--- src/rtl/uart_rx_pkg.sv ---
// Shared definitions for the UART receive frame controller: FSM state
// encoding, parity-type encoding and the supported oversampling ratios.
package uart_rx_pkg;

    typedef enum logic [2:0] {
        ST_IDLE   = 3'd0,
        ST_START  = 3'd1,
        ST_DATA   = 3'd2,
        ST_PARITY = 3'd3,
        ST_STOP   = 3'd4
    } rx_state_e;

    localparam logic PAR_EVEN = 1'b0;
    localparam logic PAR_ODD  = 1'b1;

    localparam int PRESCALE_8  = 8;
    localparam int PRESCALE_16 = 16;
    localparam int PRESCALE_32 = 32;

endpackage

--- src/rtl/uart_rx_edge_bit_cnt.sv ---
// Oversample position counter (edge_cnt) and bit counter (bit_cnt).
// edge_cnt runs 0..prescale_l-1 while enabled; each wrap advances bit_cnt.
// decision marks the last oversample of a bit, where the sampler's vote is valid.
module uart_rx_edge_bit_cnt #(
    parameter int PRESCALE_W = 6,
    parameter int BIT_CNT_W  = 4
) (
    input  logic                  CLK_CTRL,
    input  logic                  RST_CTRL,
    input  logic                  cnt_en,
    input  logic                  cnt_clr,
    input  logic [PRESCALE_W-1:0] prescale_l,
    output logic [PRESCALE_W-1:0] edge_cnt,
    output logic [BIT_CNT_W-1:0]  bit_cnt,
    output logic                  decision
);

    logic [PRESCALE_W-1:0] edge_last;

    assign edge_last = prescale_l - PRESCALE_W'(1);
    assign decision  = cnt_en && (edge_cnt == edge_last);

    // Counter register: clear has priority, otherwise count and wrap at prescale-1
    always_ff @(posedge CLK_CTRL or negedge RST_CTRL) begin
        if (!RST_CTRL) begin
            edge_cnt <= '0;
            bit_cnt  <= '0;
        end else if (cnt_clr) begin
            edge_cnt <= '0;
            bit_cnt  <= '0;
        end else if (cnt_en) begin
            if (edge_cnt == edge_last) begin
                edge_cnt <= '0;
                bit_cnt  <= bit_cnt + BIT_CNT_W'(1);
            end else begin
                edge_cnt <= edge_cnt + PRESCALE_W'(1);
            end
        end
    end

endmodule

--- src/rtl/uart_rx_frame_ctrl.sv ---
// UART receive frame controller. Detects the start edge, drives the sampler
// enable and oversample position, deserializes the voted bits LSB first and
// checks start, parity and stop.
// Output strobes: data_valid, par_err and stp_err are single-cycle pulses with
// no back-pressure; P_DATA changes only together with a data_valid pulse and
// holds its value otherwise (including after any error).
module uart_rx_frame_ctrl
    import uart_rx_pkg::*;
#(
    parameter int DATA_WIDTH = 8,
    parameter int PRESCALE_W = 6
) (
    input  logic                  CLK_CTRL,
    input  logic                  RST_CTRL,
    input  logic                  RX_IN,
    input  logic [PRESCALE_W-1:0] prescale,
    input  logic                  PAR_EN,
    input  logic                  PAR_TYP,
    input  logic                  sampled_bit,
    output logic                  data_samp_en,
    output logic [PRESCALE_W-1:0] edge_cnt,
    output logic [DATA_WIDTH-1:0] P_DATA,
    output logic                  data_valid,
    output logic                  par_err,
    output logic                  stp_err,
    output rx_state_e             fsm_state
);

    localparam int BIT_CNT_W = $clog2(DATA_WIDTH + 4);

    rx_state_e             state, next_state;
    logic [PRESCALE_W-1:0] prescale_l;
    logic                  par_en_l, par_typ_l;
    logic [DATA_WIDTH-1:0] shift_reg;
    logic                  perr;
    logic [BIT_CNT_W-1:0]  bit_cnt;
    logic                  decision;
    logic                  stop_dec;
    logic                  samp_en_nxt, dv_nxt, pe_nxt, se_nxt;

    assign fsm_state = state;

    uart_rx_edge_bit_cnt #(
        .PRESCALE_W (PRESCALE_W),
        .BIT_CNT_W  (BIT_CNT_W)
    ) u_cnt (
        .CLK_CTRL   (CLK_CTRL),
        .RST_CTRL   (RST_CTRL),
        .cnt_en     (state != ST_IDLE),
        .cnt_clr    (next_state == ST_IDLE),
        .prescale_l (prescale_l),
        .edge_cnt   (edge_cnt),
        .bit_cnt    (bit_cnt),
        .decision   (decision)
    );

    // FSM state register
    always_ff @(posedge CLK_CTRL or negedge RST_CTRL) begin
        if (!RST_CTRL) state <= ST_IDLE;
        else           state <= next_state;
    end

    // Next-state logic: transitions only on the decision cycle, except the start edge
    always_comb begin
        next_state = state;
        case (state)
            ST_IDLE:   if (!RX_IN) next_state = ST_START;
            ST_START:  if (decision) next_state = sampled_bit ? ST_IDLE : ST_DATA;
            ST_DATA:   if (decision && (bit_cnt == BIT_CNT_W'(DATA_WIDTH)))
                           next_state = par_en_l ? ST_PARITY : ST_STOP;
            ST_PARITY: if (decision) next_state = ST_STOP;
            ST_STOP:   if (decision) next_state = ST_IDLE;
            default:   next_state = ST_IDLE;
        endcase
    end

    // Output decode: next-cycle values of the registered outputs
    always_comb begin
        stop_dec    = (state == ST_STOP) && decision;
        samp_en_nxt = (next_state != ST_IDLE);
        dv_nxt      = stop_dec && sampled_bit && !perr;
        pe_nxt      = stop_dec && perr;
        se_nxt      = stop_dec && !sampled_bit;
    end

    // Registered outputs; P_DATA only loads on a clean frame
    always_ff @(posedge CLK_CTRL or negedge RST_CTRL) begin
        if (!RST_CTRL) begin
            data_samp_en <= 1'b0;
            data_valid   <= 1'b0;
            par_err      <= 1'b0;
            stp_err      <= 1'b0;
            P_DATA       <= '0;
        end else begin
            data_samp_en <= samp_en_nxt;
            data_valid   <= dv_nxt;
            par_err      <= pe_nxt;
            stp_err      <= se_nxt;
            if (dv_nxt) P_DATA <= shift_reg;
        end
    end

    // Frame datapath: latch settings at the start edge, shift data, hold parity verdict
    always_ff @(posedge CLK_CTRL or negedge RST_CTRL) begin
        if (!RST_CTRL) begin
            prescale_l <= '0;
            par_en_l   <= 1'b0;
            par_typ_l  <= PAR_EVEN;
            shift_reg  <= '0;
            perr       <= 1'b0;
        end else begin
            if ((state == ST_IDLE) && !RX_IN) begin
                prescale_l <= prescale;
                par_en_l   <= PAR_EN;
                par_typ_l  <= PAR_TYP;
            end
            if ((state == ST_DATA) && decision)
                shift_reg <= {sampled_bit, shift_reg[DATA_WIDTH-1:1]};
            if ((state == ST_PARITY) && decision)
                perr <= (sampled_bit != ((^shift_reg) ^ par_typ_l));
            else if (stop_dec)
                perr <= 1'b0;
        end
    end

endmodule

--- config.mk ---
export PLATFORM = ihp-sg13g2
export DESIGN_NAME = uart_rx_frame_ctrl
export DESIGN_NICKNAME = d
export VERILOG_FILES = /design/src/rtl/uart_rx_pkg.sv /design/src/rtl/uart_rx_edge_bit_cnt.sv /design/src/rtl/uart_rx_frame_ctrl.sv
export SDC_FILE = /design/constraint.sdc
export NUM_CORES = 1
export LEC_CHECK = 0
export BUFFER_PORTS_ARGS = -buffer_cell sg13g2_buf_2
export CAP_MARGIN = 15
export CORE_ASPECT_RATIO = 0.6
export CORE_UTILIZATION = 51
export DETAILED_ROUTE_END_ITERATION = 10
export GPL_TIMING_DRIVEN = 0
export PLACE_DENSITY_LB_ADDON = 0.05
export SLEW_MARGIN = 5
export SYNTH_ARGS = -nofsm -noshare
export SYNTH_HDL_FRONTEND = slang
export SYNTH_SLANG_ARGS = --single-unit
--- constraint.sdc ---
create_clock -name CLK_CTRL -period 1.36 [get_ports CLK_CTRL]
set_clock_uncertainty 0.1 [all_clocks]
set_input_delay 0.272 -clock CLK_CTRL [delete_from_list [all_inputs] [get_ports CLK_CTRL]]
set_output_delay 0.272 -clock CLK_CTRL [all_outputs]
set_load 0.01 [all_outputs]
==> results.md, run 1 <==
* Outcome: finished, violations left
* Violated checks: setup timing
* Power density cells at 466.3 nW/um^2
* Final Cell Area at 4750 sq um
* Mux cell area share after synthesis at 12.82%
* Sink Count at 42
* Dpl cell area at 4111 sq um
* Detailed-route wire length per cell at 26.50 um
* CTS tree: built
* Fillers at 316
* Max-cap viol count at 0
* Vias in the first global route at 1726
* Pwr Total at 0.002215 W
* Total congestion overflow at 0
* Dominant synthesized flop cell: dfrbpq_1
* Max-fanout violation count at 0
* Clock root buffer: buf_4
* CTS buffer count at 9
* Starting density of the core at 52.55%
* Pleak at 177.6 nW
* Initial antenna violation count at 0
* RSZ-0062 raised after global routing: true
* Share of the synthesized area in the top cell type at 55.92%
* Final Wtd Congestion at 0.4791
* Most frequent cells in the layout: buf_2 (36), dfrbpq_1 (33), mux2_1 (26)
* I/O Buffers at 32
* Xor and xnor fraction of the mapped netlist area at 6.706%
* Post-synthesis simple-gate area fraction at 16.77%
* Dpl hpwl at 5065 um
* WHS at 0.1335 ns
* Most common cell after layout, fill and taps aside: buf_2
* Via count at 1632
* DR pass1 iterations at 4
* Total track usage at 6.969%
* Register area at 2074 sq um
* N_diodes at 0
* Worst setup EP type: flip-flop
* Crit path DAT at 1.53 ns
* Finished Layout Cells at 264
* Flop and latch count out of synthesis at 42
* Tapcells at 0
* H-tree depth at 3
* Placed Cells at 234
* Area of the multi-input gates at 1620 sq um
* Via/cell ratio at 6.182
* Setup-failing EPs final at 32
* Post-synth cell types at 25
* Worst-Skew Late Latency at 0.23 ns
* Post-synthesis compound-gate area fraction at 5.126%
* Critical path class: reg -> reg
* VDD IR max at 0.004357 V
* Largest net degree at the start of global routing at 9
* Max Fclk at 0.6543 GHz
* Worst setup margin at -0.1684 ns
* DRC Markers at 0
* Cell taking the most area after synthesis: dfrbpq_1
* Final #Nets at 271
* Required @ worst endpoint at 1.37 ns
* Die Y at 100.8 um
* Core area at 7002 sq um
* I/O pin total at 33
* Period utilisation layout at 112.4%
* Syn. warnings at 1
* Syn_nets at 200
* Max_slew headroom at 89.47%
* Horiz. Die Dim at 144.7 um
* Hold Path Class: in -> reg
* Synth-to-Final Area Change at 29.09%
* Worst Max-Slew Pin Slew at 0.2640 ns
* DIE AREA at 14580 sq um
* Synth top area cells: dfrbpq_1 (56%), mux2_1 (13%), xnor2_1 (4.3%)
* Share of post-route cells with drive strength above 1 at 34.09%
* Seq/Total Area, Yosys at 55.92%
* Minimum clock period at 1.528 ns
* Cell area after synthesis at 3680 sq um
* Max-slew violation count at 0
* Routed Wire Length at 6995 um
* Synth Area per Inst at 19.57 sq um
* Hold Violations, Final at 0
* Iter 0 DRT Violations at 92
* Post-Synthesis Cells at 188
* Cts hold-fix bufs at 0
* Post-detailed-route count of antenna-violating nets at 0
* Site row count at 17
* First-pass GRT wire length at 11120 um
* Clk slew on worst S/H paths at 0.05 ns
* Critical path fanouts, max at 8
* Startpoint types: flip-flop
* Main combinational cell family by area after synthesis: simple AND/OR/NAND/NOR gates
* CTS max path bufs at 2
final timing paths:
kind	to	from	slack, ns	cells after the start
worst max-delay path	P_DATA[1]	prescale_l[5]	-0.17	9
worst min-delay path	prescale_l[0]	prescale[0]	0.13	2
min in group asynchronous	u_cnt.bit_cnt[2]	RST_CTRL	0.25	2
worst min register to register	P_DATA[3]	P_DATA[3]	0.22	1
max in group asynchronous	prescale_l[3]	RST_CTRL	0.60	3
worst max register to register	P_DATA[1]	prescale_l[5]	-0.17	9
cell type report:
class / instances / share of cell area [%]
inverter: 9 / 1.031
clock inverter: 6 / 0.6875
buffer: 4 / 1.948
multi-input combinational: 131 / 34.11
sequential: 42 / 43.66
clock buffer: 10 / 2.903
timing repair buffer: 62 / 15.66
cell usage after synthesis, types with 4 or more instances:
library cell and count:
a21oi_1 5, nor2b_1 4, xor2_1 6, nand2b_1 5
nand3_1 12, xnor2_1 11, inv_1 9, nand2_1 8
dfrbpq_1 42, o21ai_1 9, mux2_1 26, nor3_1 7
nor2_1 18
worst max-delay path, cell delays in order (launching register included):
cell and delay, ns:
dfrbpq_2 0.20, xor2_1 0.15, mux2_1 0.13, mux2_1 0.09, nand4_1 0.10, buf_4 0.12, or4_1 0.19, buf_4 0.09
buf_8 0.09, mux2_1 0.14
per-stage QoR:
| step | util [%] | worst slack, ns | TNS (ns) |
|---|---|---|---|
| 2_1_floorplan | - | -0.07820 | -0.6477 |
| 3_3_place_gp | 57.27 | -0.3572 | -7.166 |
| 3_5_place_dp | 58.72 | -0.5478 | -12.91 |
| 4_1_cts | 64.50 | -0.1468 | -2.208 |
| 5_1_grt | 67.84 | -0.2533 | -5.684 |
| 6_report | 67.84 | -0.1684 | -3.056 |
timing repair:
item                                    CTS  global route
pin swaps                                11            15
setup buffers                            12             4
hold endpoints to repair                  0             0
endpoints found under the setup margin   41            34
resized for setup                        32            23
gates cloned                              0             0
power by group:
group / switching (W) / internal, W
Combinational: 0.0000238 / 0.0000130
Sequential: 0 / 0.00163
Clock: 0.000279 / 0.000264
per-layer routing:
layer / up-vias / track usage (%) / routed length, um
Metal1: 833 / - / -
Metal2: 744 / 18.11 / 3559
Metal3: 55 / 10.73 / 3110
Metal4: 0 / 0.3444 / 325
Metal5: - / 0 / 0
cell families after synthesis:
family | Yosys count
mux | 26
buf+inv | 15
compound gates | 19
simple gates | 69
flops | 42
xor+xnor | 17
Power figures use the tool's default switching activity.
==> run 2: changes to the inputs <==
--- a/config.mk
+++ b/config.mk
@@ -8,7 +8,7 @@
 export BUFFER_PORTS_ARGS = -buffer_cell sg13g2_buf_2
 export CAP_MARGIN = 15
 export CORE_ASPECT_RATIO = 0.6
-export CORE_UTILIZATION = 51
+export CORE_UTILIZATION = 55
 export DETAILED_ROUTE_END_ITERATION = 10
 export GPL_TIMING_DRIVEN = 0
 export PLACE_DENSITY_LB_ADDON = 0.05
==> constraint.sdc (replaced) <==
create_clock -name CLK_CTRL -period 1.9 [get_ports CLK_CTRL]
set_clock_uncertainty 0.1 [all_clocks]
set_input_delay 0.38 -clock CLK_CTRL [delete_from_list [all_inputs] [get_ports CLK_CTRL]]
set_output_delay 0.38 -clock CLK_CTRL [all_outputs]
set_load 0.01 [all_outputs]
==> run 2 against run 1 <==
The run now ends clean. Total power down 29%. Critical path type unchanged. Combinational power is 31% lower. Maximum frequency down 14%. Die area fell by 5.2%. Largest power group unchanged. Critical endpoint is now P_DATA[7]. Sequential cell count is the same. Cell count shrank 5.3%. Clock-buffer cell count fell by 1. First-iteration DRC count up 9.8%. Register-to-register slack improved by 0.29 ns. Sequential power decreased by 28%.
==> results.md, run 2 (synthesis results as in run 1) <==
* Max-fanout violation count at 0 (unchanged)
* Detailed-route wire length per cell at 25.74 um (-2.9%)
* Via count at 1539 (-5.7%)
* Max-cap viol count at 0 (unchanged)
* Cts hold-fix bufs at 0 (unchanged)
* N_diodes at 0 (unchanged)
* I/O pin total at 33 (unchanged)
* Hold path cells at 2 (unchanged)
* Starting density of the core at 57.88% (+5.3 points)
* Iter 0 DRT Violations at 101 (+9.8%)
* Outcome: completed
* Power density cells at 370.4 nW/um^2 (-21%)
* Clk slew on worst S/H paths at 0.05 ns (about the same)
* CTS buffer count at 9 (unchanged)
* Hold Path Class: reg -> reg
* Placed Cells at 233 (-0.43%)
* DIE AREA at 13830 sq um (-5.2%)
* Via/cell ratio at 6.156 (-0.42%)
* Dpl hpwl at 4942 um (-2.4%)
* Synth-to-Final Area Change at 15.58%
* Setup-failing EPs final at 0 (-100%)
* Hold Violations, Final at 0 (unchanged)
* Routed Wire Length at 6435 um (-8.0%)
* WHS at 0.2199 ns (+0.08648 ns)
* Total congestion overflow at 0 (unchanged)
* Largest net degree at the start of global routing at 9 (unchanged)
* Die Y at 98.36 um (-2.4%)
* H-tree depth at 3 (unchanged)
* Max-slew violation count at 0 (unchanged)
* DRC Markers at 0 (unchanged)
* Post-detailed-route count of antenna-violating nets at 0 (unchanged)
* Total track usage at 6.887% (-0.082 points)
* CTS tree: built
* Share of post-route cells with drive strength above 1 at 18.80% (-15 points)
* Most common cell after layout, fill and taps aside: dfrbpq_1
* Site row count at 16 (-1)
* Critical path class: reg -> reg
* Sink Count at 42 (unchanged)
* Max Fclk at 0.5625 GHz (-14%)
* Final Util at 66.90% (-0.95 points)
* Required @ worst endpoint at 1.91 ns (+0.54 ns)
* DR pass1 iterations at 4 (unchanged)
* Pwr Total at 0.001575 W (-29%)
* Tapcells at 0 (unchanged)
* Clock root buffer: buf_4
* Startpoint types: flip-flop
* Pleak at 158.1 nW (-11%)
* Initial antenna violation count at 0 (unchanged)
* Horiz. Die Dim at 140.6 um (-2.8%)
* Worst Max-Slew Pin Slew at 0.2612 ns (-0.002792 ns)
* Max_slew headroom at 89.58% (+0.11 points)
* Finished Layout Cells at 250 (-5.3%)
* First-pass GRT wire length at 10180 um (-8.4%)
* Vias in the first global route at 1632 (-5.4%)
* Final #Nets at 258 (-4.8%)
* Critical path fanouts, max at 8 (unchanged)
* I/O Buffers at 32 (unchanged)
* Crit path DAT at 1.78 ns (+0.25 ns)
* Period utilisation layout at 93.56% (-19 points)
* Worst setup EP type: flip-flop
* CTS max path bufs at 2 (unchanged)
* VDD IR max at 0.003649 V (-16%)
* Most frequent cells in the layout: dfrbpq_1 (42), buf_2 (35), mux2_1 (26)
* Final Wtd Congestion at 0.4865 (+1.5%)
* RSZ-0062 raised after global routing: false
* Reg2Reg Depth at 9 (unchanged)
* Core area at 6358 sq um (-9.2%)
* Minimum clock period at 1.778 ns (+0.2493 ns)
* Setup TNS Final at 0 ns (+3.056 ns)
* Worst-Skew Late Latency at 0.23 ns (about the same)
[run 2: layout make-up]
type,count,area [sq um]
buffer,6,48.99
clock buffer,9,130.6
clock inverter,6,32.66
fill,293,2105
inverter,9,48.99
multi-input combinational,131,1528
sequential,42,2058
timing repair buffer,47,406.4
[run 2: repair_timing]
item	in CTS	in global routing
gates resized for setup	0	1
pin swaps	1	1
setup buffers	1	1
endpoints found under the setup margin	3	21
[run 2: power by group]
| group | internal [W] | switching [W] |
|---|---|---|
| Sequential | 0.00117 | 0 |
| Clock | 0.000183 | 0.000198 |
| Combinational | 0.00000902 | 0.0000163 |
| Total | 0.00136 | 0.000215 |
[run 2: per-layer routing]
layer | wire length, um | up-vias | track usage [%]
Metal4 | 355 | 0 | 0.5243
Metal5 | 0 | - | 0
Metal3 | 3049 | 58 | 11.13
Metal1 | - | 800 | -
Metal2 | 3030 | 681 | 16.71
[run 2: path summary, 6_finish.rpt]
check                                        from           endpoint  slack [ns]
worst max-delay path            u_cnt.edge_cnt[0]          P_DATA[7]        0.12
worst min-delay path                         perr            par_err        0.22
worst max register to register  u_cnt.edge_cnt[0]          P_DATA[7]        0.12
worst min register to register               perr            par_err        0.22
max in group asynchronous                RST_CTRL      prescale_l[1]        0.96
min in group asynchronous                RST_CTRL  u_cnt.edge_cnt[1]        0.43
[run 2: stage by stage]
stage	worst slack [ns]	instance area [sq um]
final	0.1223	4253
after global routing	0.01460	4253
after CTS	0.03594	4235
after detailed placement	-0.02313	4064
after global placement	0.1671	3970
after floorplan	0.4005	3680
[run 2: worst max-delay path: stages (launching register included)]
cell and delay (ns):
dfrbpq_1 0.26, nand2_1 0.15, or3_1 0.17, a22oi_1 0.08
nand4_1 0.12, buf_4 0.11, or4_1 0.18, buf_2 0.09
buf_1 0.20, mux2_1 0.19
==> run 3: changes to the inputs <==
--- a/config.mk
+++ b/config.mk
@@ -8,9 +8,8 @@
 export BUFFER_PORTS_ARGS = -buffer_cell sg13g2_buf_2
 export CAP_MARGIN = 15
 export CORE_ASPECT_RATIO = 0.6
-export CORE_UTILIZATION = 55
+export CORE_UTILIZATION = 51
 export DETAILED_ROUTE_END_ITERATION = 10
-export GPL_TIMING_DRIVEN = 0
 export PLACE_DENSITY_LB_ADDON = 0.05
 export SLEW_MARGIN = 5
 export SYNTH_ARGS = -nofsm -noshare
==> constraint.sdc (replaced) <==
create_clock -name CLK_CTRL -period 1.45 [get_ports CLK_CTRL]
set_clock_uncertainty 0.1 [all_clocks]
set_input_delay 0.29 -clock CLK_CTRL [delete_from_list [all_inputs] [get_ports CLK_CTRL]]
set_output_delay 0.29 -clock CLK_CTRL [all_outputs]
set_load 0.01 [all_outputs]
==> run 3 against run 2 <==
The run now ends with setup timing unresolved. Wire length is 1.0% lower. Clock-buffer cell count stayed put. Worst hold slack worse by 0.085 ns. Non-clock buffer count is 19 higher. Sequential power is 31% higher. Critical endpoint unchanged.
==> results.md, run 3 (synthesis results as in run 1) <==
* First-pass GRT wire length at 10020 um (-1.6%)
* Sink Count at 42 (unchanged)
* Minimum clock period at 1.545 ns (-0.2331 ns)
* Post-detailed-route count of antenna-violating nets at 0 (unchanged)
* Violated checks: setup timing
* Max-slew violation count at 0 (unchanged)
* CP startpoint: u_cnt.edge_cnt[5]
* R2R Setup Slk at -0.09 ns (-0.22 ns)
* DIE AREA at 14580 sq um (+5.4%)
* Final #Nets at 277 (+7.4%)
* CTS buffer count at 9 (unchanged)
* Outcome: finished, violations left
* Max Fclk at 0.6474 GHz (+15%)
* Metal3 Use GR at 10.57% (-0.56 points)
* Iter 0 DRT Violations at 76 (-25%)
* Clk slew on worst S/H paths at 0.05 ns (about the same)
* I/O Buffers at 32 (unchanged)
* WL Metal4 at 105 um (-70%)
* DR pass1 iterations at 4 (unchanged)
* Die Y at 100.8 um (+2.5%)
* FF-to-FF End: P_DATA[7]
* Initial antenna violation count at 0 (unchanged)
* Fillers at 359 (+23%)
* Setup-failing EPs final at 22 (+22)
* Dpl hpwl at 4831 um (-2.2%)
* Starting density of the core at 52.55% (-5.3 points)
* Hold Violations, Final at 0 (unchanged)
* Pwr Total at 0.002072 W (+32%)
* RSZ-0062 raised after global routing: true
* Most used routing layer: Metal2
* Tapcells at 0 (unchanged)
* Switching power at 0.0002848 W (+33%)
* Share of post-route cells with drive strength above 1 at 27.14% (+8.3 points)
* WHS at 0.1350 ns (-0.08498 ns)
* Metal2 Wirelength at 3305 um (+9.1%)
* Hold Path Class: in -> reg
* Critical path class: reg -> reg
* Worst Max-Slew Pin Slew at 0.2345 ns (-0.02668 ns)
* DRC Markers at 0 (unchanged)
* Vias in the first global route at 1662 (+1.8%)
* Hold EP: stp_err
* Switching share of power at 13.74% (+0.11 points)
* Crit path DAT at 1.56 ns (-0.22 ns)
* Via count at 1551 (+0.78%)
* Metal2 track demand over resource at 15.74% (-0.97 points)
* Sequential fraction of design power at 74.0% (-0.2 points)
* Final Wtd Congestion at 0.4764 (-2.1%)
* H-tree depth at 3 (unchanged)
* Routed Wire Length at 6369 um (-1.0%)
* Max-fanout violation count at 0 (unchanged)
* Hold path cells at 2 (unchanged)
* Max_slew headroom at 90.65% (+1.1 points)
* Logic pwr share at 1.7% (about the same)
* Site row count at 17 (+1)
* Total track usage at 6.363% (-0.52 points)
* Reg-to-Reg Start: u_cnt.edge_cnt[5]
* Horiz. Die Dim at 144.7 um (+2.9%)
* VDD IR max at 0.004222 V (+16%)
* Clock power share at 24.3% (about the same)
* Required @ worst endpoint at 1.46 ns (-0.45 ns)
* Power density cells at 453.8 nW/um^2 (+22%)
* Period utilisation layout at 106.5% (+13 points)
* Synth-to-Final Area Change at 24.11%
* Worst-Skew Late Latency at 0.23 ns (about the same)
* P_int at 0.001787 W (+31%)
* Pleak at 177.1 nW (+12%)
* Total congestion overflow at 0 (unchanged)
* Max-cap viol count at 0 (unchanged)
* N_diodes at 0 (unchanged)
* HP Start: sampled_bit
* Most common cell after layout, fill and taps aside: buf_2
* Metal4 Usage GRT at 0% (-0.52 points)
* Worst setup margin at -0.09457 ns (-0.2169 ns)
* Via/cell ratio at 5.766 (-6.3%)
* Startpoint types: flip-flop
* Cts hold-fix bufs at 0 (unchanged)
* Worst setup EP type: flip-flop
* Critical path fanouts, max at 6 (-2)
* Clock root buffer: buf_4
* I/O pin total at 33 (unchanged)
* Reg2Reg Depth at 8 (-1)
* Detailed-route wire length per cell at 23.68 um (-8.0%)
* CTS tree: built
* Metal3 routed WL at 2958 um (-3.0%)
* CTS max path bufs at 2 (unchanged)
* Largest net degree at the start of global routing at 9 (unchanged)
* Core area at 7002 sq um (+10%)
* Most frequent cells in the layout: buf_2 (38), dfrbpq_1 (36), buf_1 (28)
[run 3: worst max path at each step]
stage | slack, ns | cells after the start | end
after floorplan | 0.002 | 8 | u_cnt.bit_cnt[2]
after global placement | -0.01 | 8 | P_DATA[6]
after detailed placement | -0.06 | 8 | P_DATA[7]
after CTS | -0.07 | 8 | P_DATA[7]
after global routing | -0.19 | 8 | P_DATA[3]
final | -0.09 | 8 | P_DATA[7]
[run 3: repair_timing]
item	in CTS	in global routing
pin swaps	5	13
setup endpoints to repair	27	31
setup buffers	4	2
resized for setup	7	17
[run 3: routing by layer]
layer	vias up	share of wire, %
Metal1	839	-
Metal5	-	0
Metal3	22	46
Metal2	690	52
Metal4	0	1.6
[run 3: area by class of cell]
type	instances	area, sq um	area share, %
Sequential cell	42	2068	45.29
Clock inverter	6	32.66	0.7151
Multi-Input combinational cell	131	1584	34.68
Inverter	9	48.99	1.073
Clock buffer	9	130.6	2.861
Timing Repair Buffer	72	702.2	15.38
[run 3: worst max-delay path, cell delays in order (launching register included)]
cell and delay, ns:
dfrbpq_2 0.20, xor2_1 0.16, mux2_1 0.14, mux2_1 0.09, nand4_1 0.16, buf_8 0.12, or4_1 0.23, buf_8 0.11
mux2_1 0.13
[run 3: through the flow]
step,std cells,worst slack (ns),util (%),area [sq um],TNS [ns]
final,269,-0.09457,65.22,4567,-1.141
after global routing,269,-0.1918,65.22,4567,-4.107
after CTS,267,-0.06772,63.59,4453,-0.7072
after detailed placement,248,-0.05856,60.30,4222,-0.6885
after global placement,248,-0.01248,60.30,4222,-0.09058
after floorplan,188,0.002137,-,3692,0
[run 3: power by group through the flow]
| stage | clock [W] | sequential [W] | combinational (W) |
|---|---|---|---|
| after floorplan | 0 | 0.00155 | 0.00000269 |
| after global placement | 0 | 0.00155 | 0.0000345 |
| final | 0.000504 | 0.00153 | 0.0000354 |
| after global routing | 0.000562 | 0.00153 | 0.0000403 |
| after CTS | 0.000514 | 0.00153 | 0.0000361 |
| after detailed placement | 0 | 0.00155 | 0.0000358 |
